$ cat src/rtl/data_pack.sv
// data_pack: packs 7-bit symbols framed by sop/eop into 32-bit words.
// Each word has four 8-bit lanes {valid_flag, symbol[6:0]}; lane 0 holds the
// first symbol of the word, and unused lanes are all-zero.
// A single registered output stage honours backpressure from the word link.
// Optional feature macro: DATA_PACK_ERR_CNT_EN adds the err_cnt port and a
// saturating protocol-error counter.
//
// state | meaning
// IDLE  | no packet open; only a beat with sop_in is accepted as data
// PACK  | packet open; lane_cnt selects the lane for the next symbol
module data_pack #(
  parameter int ERR_CNT_W = 8
) (
  input  logic                 clk,
  input  logic                 rst,
  input  logic                 valid_in,
  input  logic                 sop_in,
  input  logic                 eop_in,
  input  logic [6:0]           data_in,
  output logic                 ready_out,
  output logic                 valid_out,
  output logic                 sop_out,
  output logic                 eop_out,
  output logic [31:0]          data_out,
  input  logic                 ready_in
`ifdef DATA_PACK_ERR_CNT_EN
  ,
  output logic [ERR_CNT_W-1:0] err_cnt
`endif
);

  typedef enum logic {IDLE, PACK} state_t;

  state_t      state, state_nxt;
  logic [1:0]  lane_cnt, lane_nxt;
  logic [23:0] acc, acc_nxt;
  logic        first, first_nxt;
  logic        beat;
  logic        emit, emit_sop, emit_eop;
  logic [31:0] word, merged;
  logic [7:0]  lane_byte;

  // ready_in reaches ready_out combinationally so a held word can drain and
  // be replaced in the same cycle.
  assign ready_out = ~rst & (~valid_out | ready_in);
  assign beat      = valid_in & ready_out;
  assign lane_byte = {1'b1, data_in};
  assign merged    = {8'h00, acc} | ({24'h0, lane_byte} << {lane_cnt, 3'b000});

  // Next-state, lane/accumulator update and word-completion decode.
  always_comb begin
    state_nxt = state;
    lane_nxt  = lane_cnt;
    acc_nxt   = acc;
    first_nxt = first;
    emit      = 1'b0;
    emit_sop  = 1'b0;
    emit_eop  = 1'b0;
    word      = merged;
    if (beat) begin
      if (sop_in) begin
        // A sop always opens a fresh packet; in PACK the partial word is
        // simply overwritten, which discards it.
        if (eop_in) begin
          emit      = 1'b1;
          word      = {24'h0, lane_byte};
          emit_sop  = 1'b1;
          emit_eop  = 1'b1;
          state_nxt = IDLE;
          lane_nxt  = 2'd0;
          acc_nxt   = 24'h0;
          first_nxt = 1'b0;
        end else begin
          state_nxt = PACK;
          lane_nxt  = 2'd1;
          acc_nxt   = {16'h0, lane_byte};
          first_nxt = 1'b1;
        end
      end else if (state == PACK) begin
        if (lane_cnt == 2'd3 || eop_in) begin
          emit      = 1'b1;
          word      = merged;
          emit_sop  = first;
          emit_eop  = eop_in;
          first_nxt = 1'b0;
          lane_nxt  = 2'd0;
          acc_nxt   = 24'h0;
          state_nxt = eop_in ? IDLE : PACK;
        end else begin
          acc_nxt  = merged[23:0];
          lane_nxt = lane_cnt + 2'd1;
        end
      end
    end
  end

  // Packing state registers.
  always_ff @(posedge clk) begin
    if (rst) begin
      state    <= IDLE;
      lane_cnt <= 2'd0;
      acc      <= 24'h0;
      first    <= 1'b0;
    end else begin
      state    <= state_nxt;
      lane_cnt <= lane_nxt;
      acc      <= acc_nxt;
      first    <= first_nxt;
    end
  end

  // Output stage: load a completed word, or clear valid once it drains.
  always_ff @(posedge clk) begin
    if (rst) begin
      valid_out <= 1'b0;
      sop_out   <= 1'b0;
      eop_out   <= 1'b0;
      data_out  <= 32'h0;
    end else if (emit) begin
      valid_out <= 1'b1;
      sop_out   <= emit_sop;
      eop_out   <= emit_eop;
      data_out  <= word;
    end else if (ready_in) begin
      valid_out <= 1'b0;
      sop_out   <= 1'b0;
      eop_out   <= 1'b0;
    end
  end

`ifdef DATA_PACK_ERR_CNT_EN
  logic err_beat;

  // An error is a beat without sop while idle, or a sop inside an open packet.
  assign err_beat = beat & (sop_in ? (state == PACK) : (state == IDLE));

  // Saturating protocol-error counter.
  always_ff @(posedge clk) begin
    if (rst) begin
      err_cnt <= '0;
    end else if (err_beat && (err_cnt != '1)) begin
      err_cnt <= err_cnt + {{(ERR_CNT_W-1){1'b0}}, 1'b1};
    end
  end
`endif

endmodule

$ cat config.mk
export PLATFORM = ihp-sg13g2
export DESIGN_NAME = data_pack
export DESIGN_NICKNAME = d
export VERILOG_FILES = /design/src/rtl/data_pack.sv
export SDC_FILE = /design/constraint.sdc
export NUM_CORES = 1
export LEC_CHECK = 0
export ABC_AREA = 1
export ABC_CLOCK_PERIOD_IN_PS = 1290
export CORE_AREA = 22 22 150 153
export CTS_BUF_LIST = sg13g2_buf_2 sg13g2_buf_4 sg13g2_buf_8
export CTS_CLUSTER_DIAMETER = 40
export DETAILED_ROUTE_END_ITERATION = 12
export DIE_AREA = 0 0 172 175
export DONT_BUFFER_PORTS = 1
export PLACE_DENSITY = 0.58
export SLEW_MARGIN = 20
export SYNTH_ARGS = -nofsm -noshare
export SYNTH_HDL_FRONTEND = slang
export SYNTH_SLANG_ARGS = --single-unit
$ cat constraint.sdc
create_clock -name clk -period 1.29 [get_ports clk]
set_input_delay 0.258 -clock clk [delete_from_list [all_inputs] [get_ports clk]]
set_output_delay 0.258 -clock clk [all_outputs]
set_load 0.02 [all_outputs]
Word-level counts from Yosys, hierarchy flattened

Index checks and enable logic that the tools add are counted.

Register bits after elaboration: 63
Memories kept: 0
Logic and storage cells: 58
RAM bits: 0
Bits of input ports: 13
Bits in read-only memories: 0
Latch bits: 0

Multipliers: 0
Add/sub/neg operators: 1
Muxes and demuxes: 35
$lt $le $gt $ge: 0
Div/mod/pow operators: 0
Shift operators: 1
Equal/unequal tests: 1
Bitwise operators: 6
Reductions and logical operators: 6

Operators with widths:

| operator                                                       | count |
|---|---|
| 32-bit 2-to-1 mux                                              | 3 |
| 24-bit 2-to-1 mux                                              | 3 |
| 24-bit by 32-bit OR with 32-bit output                         | 1 |
| 8-bit by 5-bit left shift with 32-bit output                   | 1 |
| 1-bit 2-to-1 mux                                               | 25 |
| 8-bit 2-to-1 mux                                               | 1 |
| 2-bit 2-to-1 mux                                               | 3 |
| 2-bit nonzero test                                             | 3 |
| 3-bit AND reduction                                            | 1 |
| 2-bit by 1-bit adder with 2-bit output (second input constant) | 1 |
| 1-bit bitwise AND                                              | 2 |
| 2-bit equality test (second input constant)                    | 1 |
| 1-bit NOT                                                      | 2 |
| 2-bit AND reduction                                            | 1 |
| 1-bit logical OR                                               | 1 |
| 1-bit OR                                                       | 1 |

Logic depth before layout (Yosys ltp)

Gate-level depths: netlist of the first run.

Word-level depth: 7
Depth in mapped cells: 10
Depth with buffers taken out: 8

Worst setup path before layout of the first run

OpenSTA, ideal clock, no wires.

Path kind: input to register
From: input rst
To: register acc[17]
Stages: 9
Library setup time: 119 ps
Setup slack: 225 ps
Required time: 1171 ps
Arrival: 946 ps
Buffers on the path: 3
Cell sequence: buf_8 -> nor2_2 -> nand2_2 -> nor2_2 -> buf_8 -> nand2_2 -> nand2_2 -> buf_8 -> nor2_1

Longest elaborated chain between the ends: 4

Ends and longest elaborated chain:

| item                                 | line | text |
|---|---|---|
| start: declaration                   | 15   | `input logic rst,` |
| 1-bit NOT                            | 45   | `assign ready_out = ~rst & (~valid_out \| ready_in);` |
| 1-bit bitwise AND                    | 45   |  |
| via ready_out                        | 20   | `output logic ready_out,` |
| 1-bit bitwise AND                    | 46   | `assign beat = valid_in & ready_out;` |
| 2-bit AND reduction (no source line) | n/a  |  |
| end signal: assignment               | 107  | `acc <= acc_nxt;` |
| end: declaration                     | 36   | `logic [23:0] acc, acc_nxt;` |

The timed path passes the listed nets, and every way through them passes these cells.
A chain may end at the register's enable or synchronous reset.

Worst setup path after layout of the first run

From: register valid_out
To: register acc[23]

Longest elaborated chain between the ends: 5

Ends and longest elaborated chain:

| item                                 | line | text |
|---|---|---|
| start: declaration                   | 21   | `output logic valid_out,` |
| start signal: assignment             | 115  | `valid_out <= 1'b0;` |
| start signal: assignment             | 120  | `valid_out <= 1'b1;` |
| start signal: assignment             | 125  | `valid_out <= 1'b0;` |
| 1-bit NOT                            | 45   |  |
| 1-bit OR                             | 45   |  |
| 1-bit bitwise AND                    | 45   |  |
| 1-bit bitwise AND                    | 46   |  |
| 2-bit AND reduction (no source line) | n/a  |  |

No other way between the ends.

==> flow_summary.toml, run 1 <==
[cells_and_area]
layoutNonFillerInstCount = 441
syn2layout_area_growth_pct = 15.9
diodes = 0
drive_above_1_share_pct = 11.1
layout.nets = 455
fin_util_pct = 39.3
stdcell_area_um2 = 6450

[global_routing]
overflow = 0
grt_pass1_vias = 2508
grtUsageTotal_pct = 5.20
antenna_found_initial = 0
grt_pass1_wl_um = 16800
grt_max_degree = 17

[yosys]
ys_seq_area_share_pct = 55.5
synth_cell_types = 23
ys_warn_count = 1
syn_inst = 341
synth_area_per_cell_um2 = 16.3
synth_flop_cell = "dfrbpq_1"
syn_area_um2 = 5560
synth_seq_cells = 63

[placement]
hpwl_um = 8550
io_buffers = 0
place_inst = 422
gp_congestion = 0.480
placedInstanceArea_um2 = 6030

[worst_setup_path]
cp.arrival_ns = 1.34
critical_path.max_fanout = 8
cp-start-kind = "flop"
r2r_cells = 9
critPathKind = "flop to flop"
end_kind = "flop"
required_ns = 1.50

[timing]
setup_viol = 0
drv_slew = 0
tightest_slew_ns = 0.397
maxSlewHeadroom_pct = 84.1
fin_setup_tns_ns = 0
hold_violations = 0
rsz0062_at_grt = "no"
max_freq_ghz = 0.884
layout_min_cycle_time_ns = 1.13
drv_fanout = 1
fin_crit_sh_pct = 87.7
finClkSkew_ns = 0.00473

[cts]
cts_setup_buffers = 0
cts_buffer_depth = 2
numCtsBuffers = 17
cts.sinks = 63
h-tree-depth = 4
clk_pin_slew_worst_paths_ns = 0.03
cts_tree = "built"
clock_latency_ns = 0.33
root_buffer = "buf_4"

[detailed_routing]
vias_per_cell = 5.50
wl_metal3_um = 5030
drcViolationCount = 0
drt-metal2-wl_um = 5710
wl_per_cell_um = 24.6
firstDrtPassIters = 4
postRouteAntennaNets = 0
via_count = 2424
drtIter0Drc = 103
wl_um = 10900
dr_wl_metal4_um = 135

[floorplanning]
ioPinCount = 49
die_x_um = 172
tapCellCount = 0
die_h_um = 175
initial_core_util_pct = 33.9
fp-row-count = 34
die-area_um2 = 30100
core_um2 = 16400

[pwr]
switching_share_pct = 15.7
switchingPower_w = 0.000680
p_total_w = 0.00434
power_frac_seq_pct = 62.0
power_density_nw_per_um2 = 673
ir_drop_mv = 6.05
power_frac_comb_pct = 3.9
pwr-share-clk_pct = 34.1
internal-power_w = 0.00366
leakage_nw = 645

[status]
violations = "fanout limit"
status = "complete, but fails checks"

[hold_path]
hold_path.class = "input pin to flop"
hold_depth = 2

[flow_run]
cap_violations = 0
## worst paths after layout
| kind | startpoint | endpoint | slack [ns] |
|---|---|---|---|
| hold / removal | eop_in | eop_out$_SDFFE_PP0P_ | 0.05 |
| hold reg to reg | acc[14]$_SDFFE_PP0P_ | acc[14]$_SDFFE_PP0P_ | 0.28 |
| setup reg to reg | valid_out$_SDFFE_PP0P_ | acc[23]$_SDFFE_PP0P_ | 0.16 |
| setup / recovery | valid_out$_SDFFE_PP0P_ | acc[23]$_SDFFE_PP0P_ | 0.16 |
## cell type report
| cell class | instances | area, um2 |
|---|---|---|
| clock inverters | 1 | 5.44 |
| tie cells | 63 | 457 |
| repair buffers | 37 | 312 |
| inverters | 36 | 198 |
| fillers | 1049 | 9960 |
| flip-flops and latches | 63 | 3090 |
| clock buffers | 17 | 392 |
| multi-input cells | 224 | 2000 |
## per-stage QoR
stage / hold slack [ns] / setup WS, ns
CTS: 0.0353 / 0.150
finish: 0.0522 / 0.159
floorplan: 0.260 / 0.225
global route: 0.0371 / 0.0154
global placement: 0.270 / 0.152
detailed placement: 0.272 / 0.115
## synthesized netlist by cell type (2+ instances only)
cell type | number | area, um2
a21o_1 | 6 | 76.2
a21oi_1 | 39 | 354
buf_1 | 3 | 21.8
buf_2 | 4 | 36.3
buf_4 | 2 | 29.0
buf_8 | 8 | 189
dfrbpq_1 | 63 | 3090
inv_1 | 35 | 191
nand2_1 | 10 | 72.6
nand2_2 | 7 | 76.2
nand2b_1 | 2 | 18.1
nand3_1 | 27 | 245
nor2_1 | 51 | 370
nor2_2 | 13 | 142
nor3_1 | 8 | 72.6
o21ai_1 | 49 | 445
or2_1 | 8 | 72.6
## critical path, stage by stage (launching register included)
cell and delay, ns:
dfrbpq_1 0.17, inv_1 0.04, nor2_2 0.05, nor2_2 0.06, nand2_2 0.08, nor2_2 0.08, buf_2 0.14, buf_1 0.20
a21oi_1 0.12, nor2_2 0.06
## routing by layer
metal   track usage [%]  part of all wire (%)  vias to the layer above
Metal1                -                     -                     1313
Metal2             12.4                    52                     1083
Metal3             8.65                    46                       28
Metal4            0.120                   1.2                        0
Metal5                0                     0                        -
## flip-flops by register name, indices dropped and copies added (netlist names)
signal / flops
acc: 24
data_out: 32
lane_cnt: 2
sop_out: 1
valid_out: 1
first: 1
state: 1
eop_out: 1
## power by group through the flow
stage                     clock network (W)  registers [W]  logic, W
final                               0.00148        0.00269  0.000169
after global routing                0.00160        0.00269  0.000192
after CTS                           0.00152        0.00269  0.000166
after detailed placement                  0        0.00272  0.000162
after global placement                    0        0.00272  0.000161
after floorplan                           0        0.00271  0.000137
## placed cells by master, fill, tap and decap left out
master,count
buf_4,2
nand3_1,27
or2_1,8
a21o_1,6
o21ai_1,49
nor3_2,1
nor2_1,51
dlygate4sd3_1,1
nand2b_1,2
inv_2,1
buf_2,6
a21oi_1,39
nand2_1,10
inv_1,36
nand2b_2,1
tiehi,63
dfrbpq_1,63
nor2b_1,1
buf_8,17
nand2_2,7
nor2_2,13
nor3_1,8
nor2b_2,1
buf_1,28
## kinds of logic (layout without fill, tap and decap cells)
| family | Yosys count | count (layout) | synth area share, % |
|---|---|---|---|
| simple gates | 130 | 130 | 20.2 |
| compound gates | 94 | 94 | 15.7 |
| flops | 63 | 63 | 55.5 |
| buf+inv | 53 | 91 | 8.51 |
| other cells | 1 | 63 | 0.130 |
## repair_timing
| item | 4_1_cts | 5_1_grt |
|---|---|---|
| hold endpoints to repair | 6 | 0 |
| hold buffers | 1 | 0 |
| gates resized for setup | 0 | 0 |
No activity file was read; power rests on OpenSTA's default activity.
==> run 2, diff against run 1 <==
--- a/config.mk
+++ b/config.mk
@@ -7,11 +7,11 @@
 export LEC_CHECK = 0
 export ABC_AREA = 1
 export ABC_CLOCK_PERIOD_IN_PS = 1290
-export CORE_AREA = 22 22 150 153
+export CORE_AREA = 22 22 126 181
 export CTS_BUF_LIST = sg13g2_buf_2 sg13g2_buf_4 sg13g2_buf_8
 export CTS_CLUSTER_DIAMETER = 40
 export DETAILED_ROUTE_END_ITERATION = 12
-export DIE_AREA = 0 0 172 175
+export DIE_AREA = 0 0 148 203
 export DONT_BUFFER_PORTS = 1
 export PLACE_DENSITY = 0.58
 export SLEW_MARGIN = 20
==> flow_summary.toml, run 2 (same netlist as run 1, synthesis figures left out) <==
[status]
status = "complete, but fails checks"
violations = "fanout limit"

[floorplanning]
fp-row-count = 41
die_x_um = 148
tapCellCount = 0
ioPinCount = 49
die_h_um = 203
initial_core_util_pct = 34.6
core_um2 = 16100
die-area_um2 = 30000

[pwr]
pwr-share-clk_pct = 34.4
leakage_nw = 624
power_density_nw_per_um2 = 678
switchingPower_w = 0.000678
power_frac_seq_pct = 61.8
power_frac_comb_pct = 3.9
switching_share_pct = 15.5
ir_drop_mv = 7.99
internal-power_w = 0.00368

[placement]
gp_congestion = 0.485
placedInstanceArea_um2 = 6030
io_buffers = 0
place_inst = 417
hpwl_um = 8650
pre_cts_ws_ns = 0.115

[cells_and_area]
syn2layout_area_growth_pct = 15.7
largest_register_ffs = 32
multi_input_area_um2 = 2000
stdcell_area_um2 = 6430
seq_area_um2 = 3090
layoutNonFillerInstCount = 435
layout.nets = 449
diodes = 0
largestRegisters = "data_out: 32 flops, acc: 24 flops, lane_cnt: 2 flops"
top_register = "data_out"
layout_common_cells = "63 x dfrbpq_1, 63 x tiehi, 51 x nor2_1"
fill_cells = 1031
drive_above_1_share_pct = 12.6

[detailed_routing]
wl_per_cell_um = 25.3
via_count = 2422
vias_per_cell = 5.57
drcViolationCount = 0
postRouteAntennaNets = 0
drtIter0Drc = 100
wl_um = 11000
firstDrtPassIters = 4

[timing]
fin_setup_tns_ns = 0
hold_violations = 0
rsz0062_at_grt = "no"
drv_fanout = 1
finClkSkew_ns = 0.00489
layout_min_cycle_time_ns = 1.14
fin_ws_ns = 0.149
max_freq_ghz = 0.876
setup_viol = 0
drv_slew = 0
tightest_slew_ns = 0.421
fin_crit_sh_pct = 88.5
maxSlewHeadroom_pct = 83.2

[cts]
cts.sinks = 63
h-tree-depth = 4
cts-hold-fix-buffers = 0
root_buffer = "buf_8"
clk_pin_slew_worst_paths_ns = 0.03
cts_tree = "built"
cts_buffer_depth = 2
cts_resized = 0
numCtsBuffers = 17
cts_setup_buffers = 0
clock_latency_ns = 0.23

[worst_setup_path]
cpMaxStageDelayCell = "dfrbpq_1"
worstReg2RegStart = "lane_cnt[0]$_SDFFE_PP0P_"
crit_start = "lane_cnt[0]$_SDFFE_PP0P_"
crit_chain = "nand2_2 -> nand2_2 -> nand2_1 -> nor2b_2 -> buf_8 -> buf_1 -> nand3_1 -> o21ai_1"
required_ns = 1.39
critPathKind = "flop to flop"
critical_path.max_fanout = 8
cp-start-kind = "flop"
end_kind = "flop"
max_stage_delay_ns = 0.28
cpMostUsedCell = "nand2_2"
cp.arrival_ns = 1.24

[hold_path]
hp-start = "rst"
hold_path.class = "input pin to flop"

[global_routing]
overflow = 0
antenna_found_initial = 0
grtUsageTotal_pct = 5.37
grt_max_degree = 17
grt_pass1_wl_um = 16900
grt_pass1_vias = 2490

[flow_run]
cap_violations = 0
==> run 2: routing by layer <==
layer   global-route usage, %  vias to the layer above  wire length [um]
Metal5                      0                        -                 0
Metal4                 0.0454                        0               162
Metal2                   14.4                     1090              6370
Metal3                   7.76                       31              4480
Metal1                      -                     1301                 -
==> run 2: layout make-up <==
type                            count  share of cell area [%]
Multi-Input combinational cell    224                    31.0
Sequential cell                    63                    48.0
Clock inverter                      1                  0.0846
Timing Repair Buffer               31                    4.51
Clock buffer                       17                    6.23
Tie cell                           63                    7.11
Inverter                           36                    3.07
==> run 2: worst max-delay path: cells and delay by family, from the launching register on <==
family,cells,cell delay (ns)
buf+inv,2,0.23
flops,1,0.28
simple gates,5,0.46
compound gates,1,0.05
==> run 2: through the flow <==
stage          hold WS [ns]  power [W]  util [%]
6_report             0.0847    0.00436      40.0
4_1_cts              0.0728    0.00439      40.0
5_1_grt              0.0613    0.00449      40.0
3_3_place_gp          0.270    0.00288      37.5
2_1_floorplan         0.260    0.00285         -
3_5_place_dp          0.273    0.00288      37.5
==> run 2: worst paths after layout <==
kind / depth (start not counted) / slack [ns] / to
max: 8 / 0.15 / data_out[11]$_SDFFE_PP0P_
min: 1 / 0.08 / valid_out$_SDFFE_PP0P_
max reg2reg: 8 / 0.15 / data_out[11]$_SDFFE_PP0P_
min reg2reg: 2 / 0.28 / acc[14]$_SDFFE_PP0P_
==> run 2: power groups by stage <==
| stage | Combinational [W] | Clock, W | Sequential (W) |
|---|---|---|---|
| detailed placement | 0.000165 | 0 | 0.00272 |
| floorplan | 0.000137 | 0 | 0.00271 |
| global placement | 0.000163 | 0 | 0.00272 |
| finish | 0.000169 | 0.00150 | 0.00269 |
| CTS | 0.000165 | 0.00153 | 0.00269 |
| global route | 0.000192 | 0.00161 | 0.00269 |
==> run 3, diff against run 2 <==
--- a/config.mk
+++ b/config.mk
@@ -14,6 +14,7 @@
 export DIE_AREA = 0 0 148 203
 export DONT_BUFFER_PORTS = 1
 export PLACE_DENSITY = 0.58
+export REMOVE_ABC_BUFFERS = 1
 export SLEW_MARGIN = 20
 export SYNTH_ARGS = -nofsm -noshare
 export SYNTH_HDL_FRONTEND = slang
==> flow_summary.toml, run 3 (same netlist as run 1, synthesis figures left out) <==
[floorplanning]
tapCellCount = 0
die_h_um = 203
die_x_um = 148
ioPinCount = 49
initial_core_util_pct = 34.6
fp-row-count = 41
die-area_um2 = 30000
core_um2 = 16100

[global_routing]
overflow = 0
grt_pass1_wl_um = 16600
antenna_found_initial = 0
grt_pass1_vias = 2395
grt_max_degree = 17
grtUsageTotal_pct = 5.19

[hold_path]
hold_depth = 1
hp-start = "rst"
hold_end = "valid_out$_SDFFE_PP0P_"
hold_path.class = "input pin to flop"

[worst_setup_path]
crit_chain = "inv_1 -> nor2_2 -> nor3_2 -> nand3_1 -> buf_8 -> buf_2 -> buf_4 -> nor3_1 -> nor2_1"
required_ns = 1.40
worstReg2RegStart = "valid_out$_SDFFE_PP0P_"
critPathKind = "flop to flop"
r2r-end = "data_out[1]$_SDFFE_PP0P_"
path_delay_family = "simple AND/OR/NAND/NOR gates"
cp-start-kind = "flop"
crit_start = "valid_out$_SDFFE_PP0P_"
critPathBufInv = 4
max_stage_delay_ns = 0.17
cpMaxStageDelayCell = "dfrbpq_1"
end_kind = "flop"
cp.arrival_ns = 1.25
r2r_cells = 9
critical_path.max_fanout = 8
ff2ff_setup_slack_ns = 0.15

[placement]
gp_congestion = 0.481
io_buffers = 0
hpwl_um = 8540
place_inst = 417

[detailed_routing]
wl_per_cell_um = 24.8
wl_um = 10800
postRouteAntennaNets = 0
vias_per_cell = 5.53
drcViolationCount = 0
firstDrtPassIters = 4
via_count = 2404
drtIter0Drc = 79

[cells_and_area]
top_register = "data_out"
diodes = 0
largestRegisters = "data_out: 32 flops, acc: 24 flops, lane_cnt: 2 flops"
drive_above_1_share_pct = 12.6
layout_common_cells = "63 x dfrbpq_1, 63 x tiehi, 51 x nor2_1"
fill_cells = 1029
largest_register_ffs = 32
syn2layout_area_growth_pct = 16.4
layoutNonFillerInstCount = 435
layout.nets = 449

[cts]
clock_latency_ns = 0.23
cts.sinks = 63
numCtsBuffers = 17
h-tree-depth = 4
root_buffer = "buf_8"
cts_resized = 0
clk_pin_slew_worst_paths_ns = 0.03
cts_buffer_depth = 2
cts_setup_buffers = 0
cts-hold-fix-buffers = 0
cts_tree = "built"

[timing]
maxSlewHeadroom_pct = 90.5
setup_viol = 0
drv_slew = 0
rsz0062_at_grt = "no"
layout_min_cycle_time_ns = 1.14
max_freq_ghz = 0.875
finClkSkew_ns = 0.00468
tightest_slew_ns = 0.239
fin_worst_hold_slack_ns = 0.0886
fin_crit_sh_pct = 88.6
drv_fanout = 1
hold_violations = 0

[pwr]
internal-power_w = 0.00369
switching_share_pct = 15.3
pwr-share-clk_pct = 34.2
leakage_nw = 619
power_frac_seq_pct = 61.8
power_frac_comb_pct = 4.0
ir_drop_mv = 5.98
power_density_nw_per_um2 = 673
switchingPower_w = 0.000668

[status]
violations = "fanout limit"
status = "complete, but fails checks"

[flow_run]
cap_violations = 0
==> run 3: changes by cell type in the layout (fill, tap and decap cells not counted) <==
cell   previous run  this run
buf_4             2         4
buf_8            19        21
buf_2            10         6
==> run 3: routing by layer <==
layer | global-route usage (%) | share of wire (%) | wire length (um) | up-vias
Metal3 | 7.53 | 40 | 4300 | 36
Metal5 | 0 | 0 | 0 | -
Metal1 | - | - | - | 1304
Metal2 | 13.9 | 57 | 6170 | 1064
Metal4 | 0 | 2.9 | 312 | 0
==> run 3: worst reg2reg max path, stage delays in order, from the launching register on <==
cell and delay (ns):
dfrbpq_1 0.17, inv_1 0.04, nor2_2 0.05, nor3_2 0.14, nand3_1 0.17, buf_8 0.13, buf_2 0.08, buf_4 0.09
nor3_1 0.11, nor2_1 0.05
==> run 3: power groups by stage <==
stage                     sequential [W]  clock (W)  combinational (W)
after detailed placement         0.00272          0           0.000171
final                            0.00269    0.00149           0.000172
after CTS                        0.00269    0.00154           0.000172
after global placement           0.00272          0           0.000170
after global routing             0.00269    0.00161           0.000197
after floorplan                  0.00271          0           0.000110
==> run 3: metrics by stage <==
stage / cell area [um2] / setup WS [ns] / TNS, ns / utilization (%) / total power (W)
after floorplan: 5740 / -0.0953 / -2.47 / - / 0.00282
after global placement: 6070 / 0.101 / 0 / 37.8 / 0.00289
after detailed placement: 6070 / 0.0829 / 0 / 37.8 / 0.00289
after CTS: 6470 / 0.117 / 0 / 40.3 / 0.00440
after global routing: 6470 / 0.0237 / 0 / 40.3 / 0.00450
final: 6470 / 0.147 / 0 / 40.3 / 0.00436
==> run 3: worst max path at each step <==
stage / slack, ns / cells after the start / endpoint
5_1_grt: 0.02 / 9 / data_out[1]$_SDFFE_PP0P_
3_3_place_gp: 0.10 / 8 / data_out[1]$_SDFFE_PP0P_
3_5_place_dp: 0.08 / 8 / data_out[12]$_SDFFE_PP0P_
6_report: 0.15 / 9 / data_out[1]$_SDFFE_PP0P_
2_1_floorplan: -0.1 / 8 / acc[10]$_SDFFE_PP0P_
4_1_cts: 0.12 / 9 / data_out[12]$_SDFFE_PP0P_
==> run 3: layout make-up <==
type | count | area (um2) | share of cell area (%)
Multi-Input combinational cell | 224 | 2000 | 30.8
Clock buffer | 17 | 401 | 6.19
Sequential cell | 63 | 3090 | 47.7
Clock inverter | 1 | 5.44 | 0.0841
Timing Repair Buffer | 31 | 330 | 5.10
Tie cell | 63 | 457 | 7.06
Inverter | 36 | 198 | 3.05
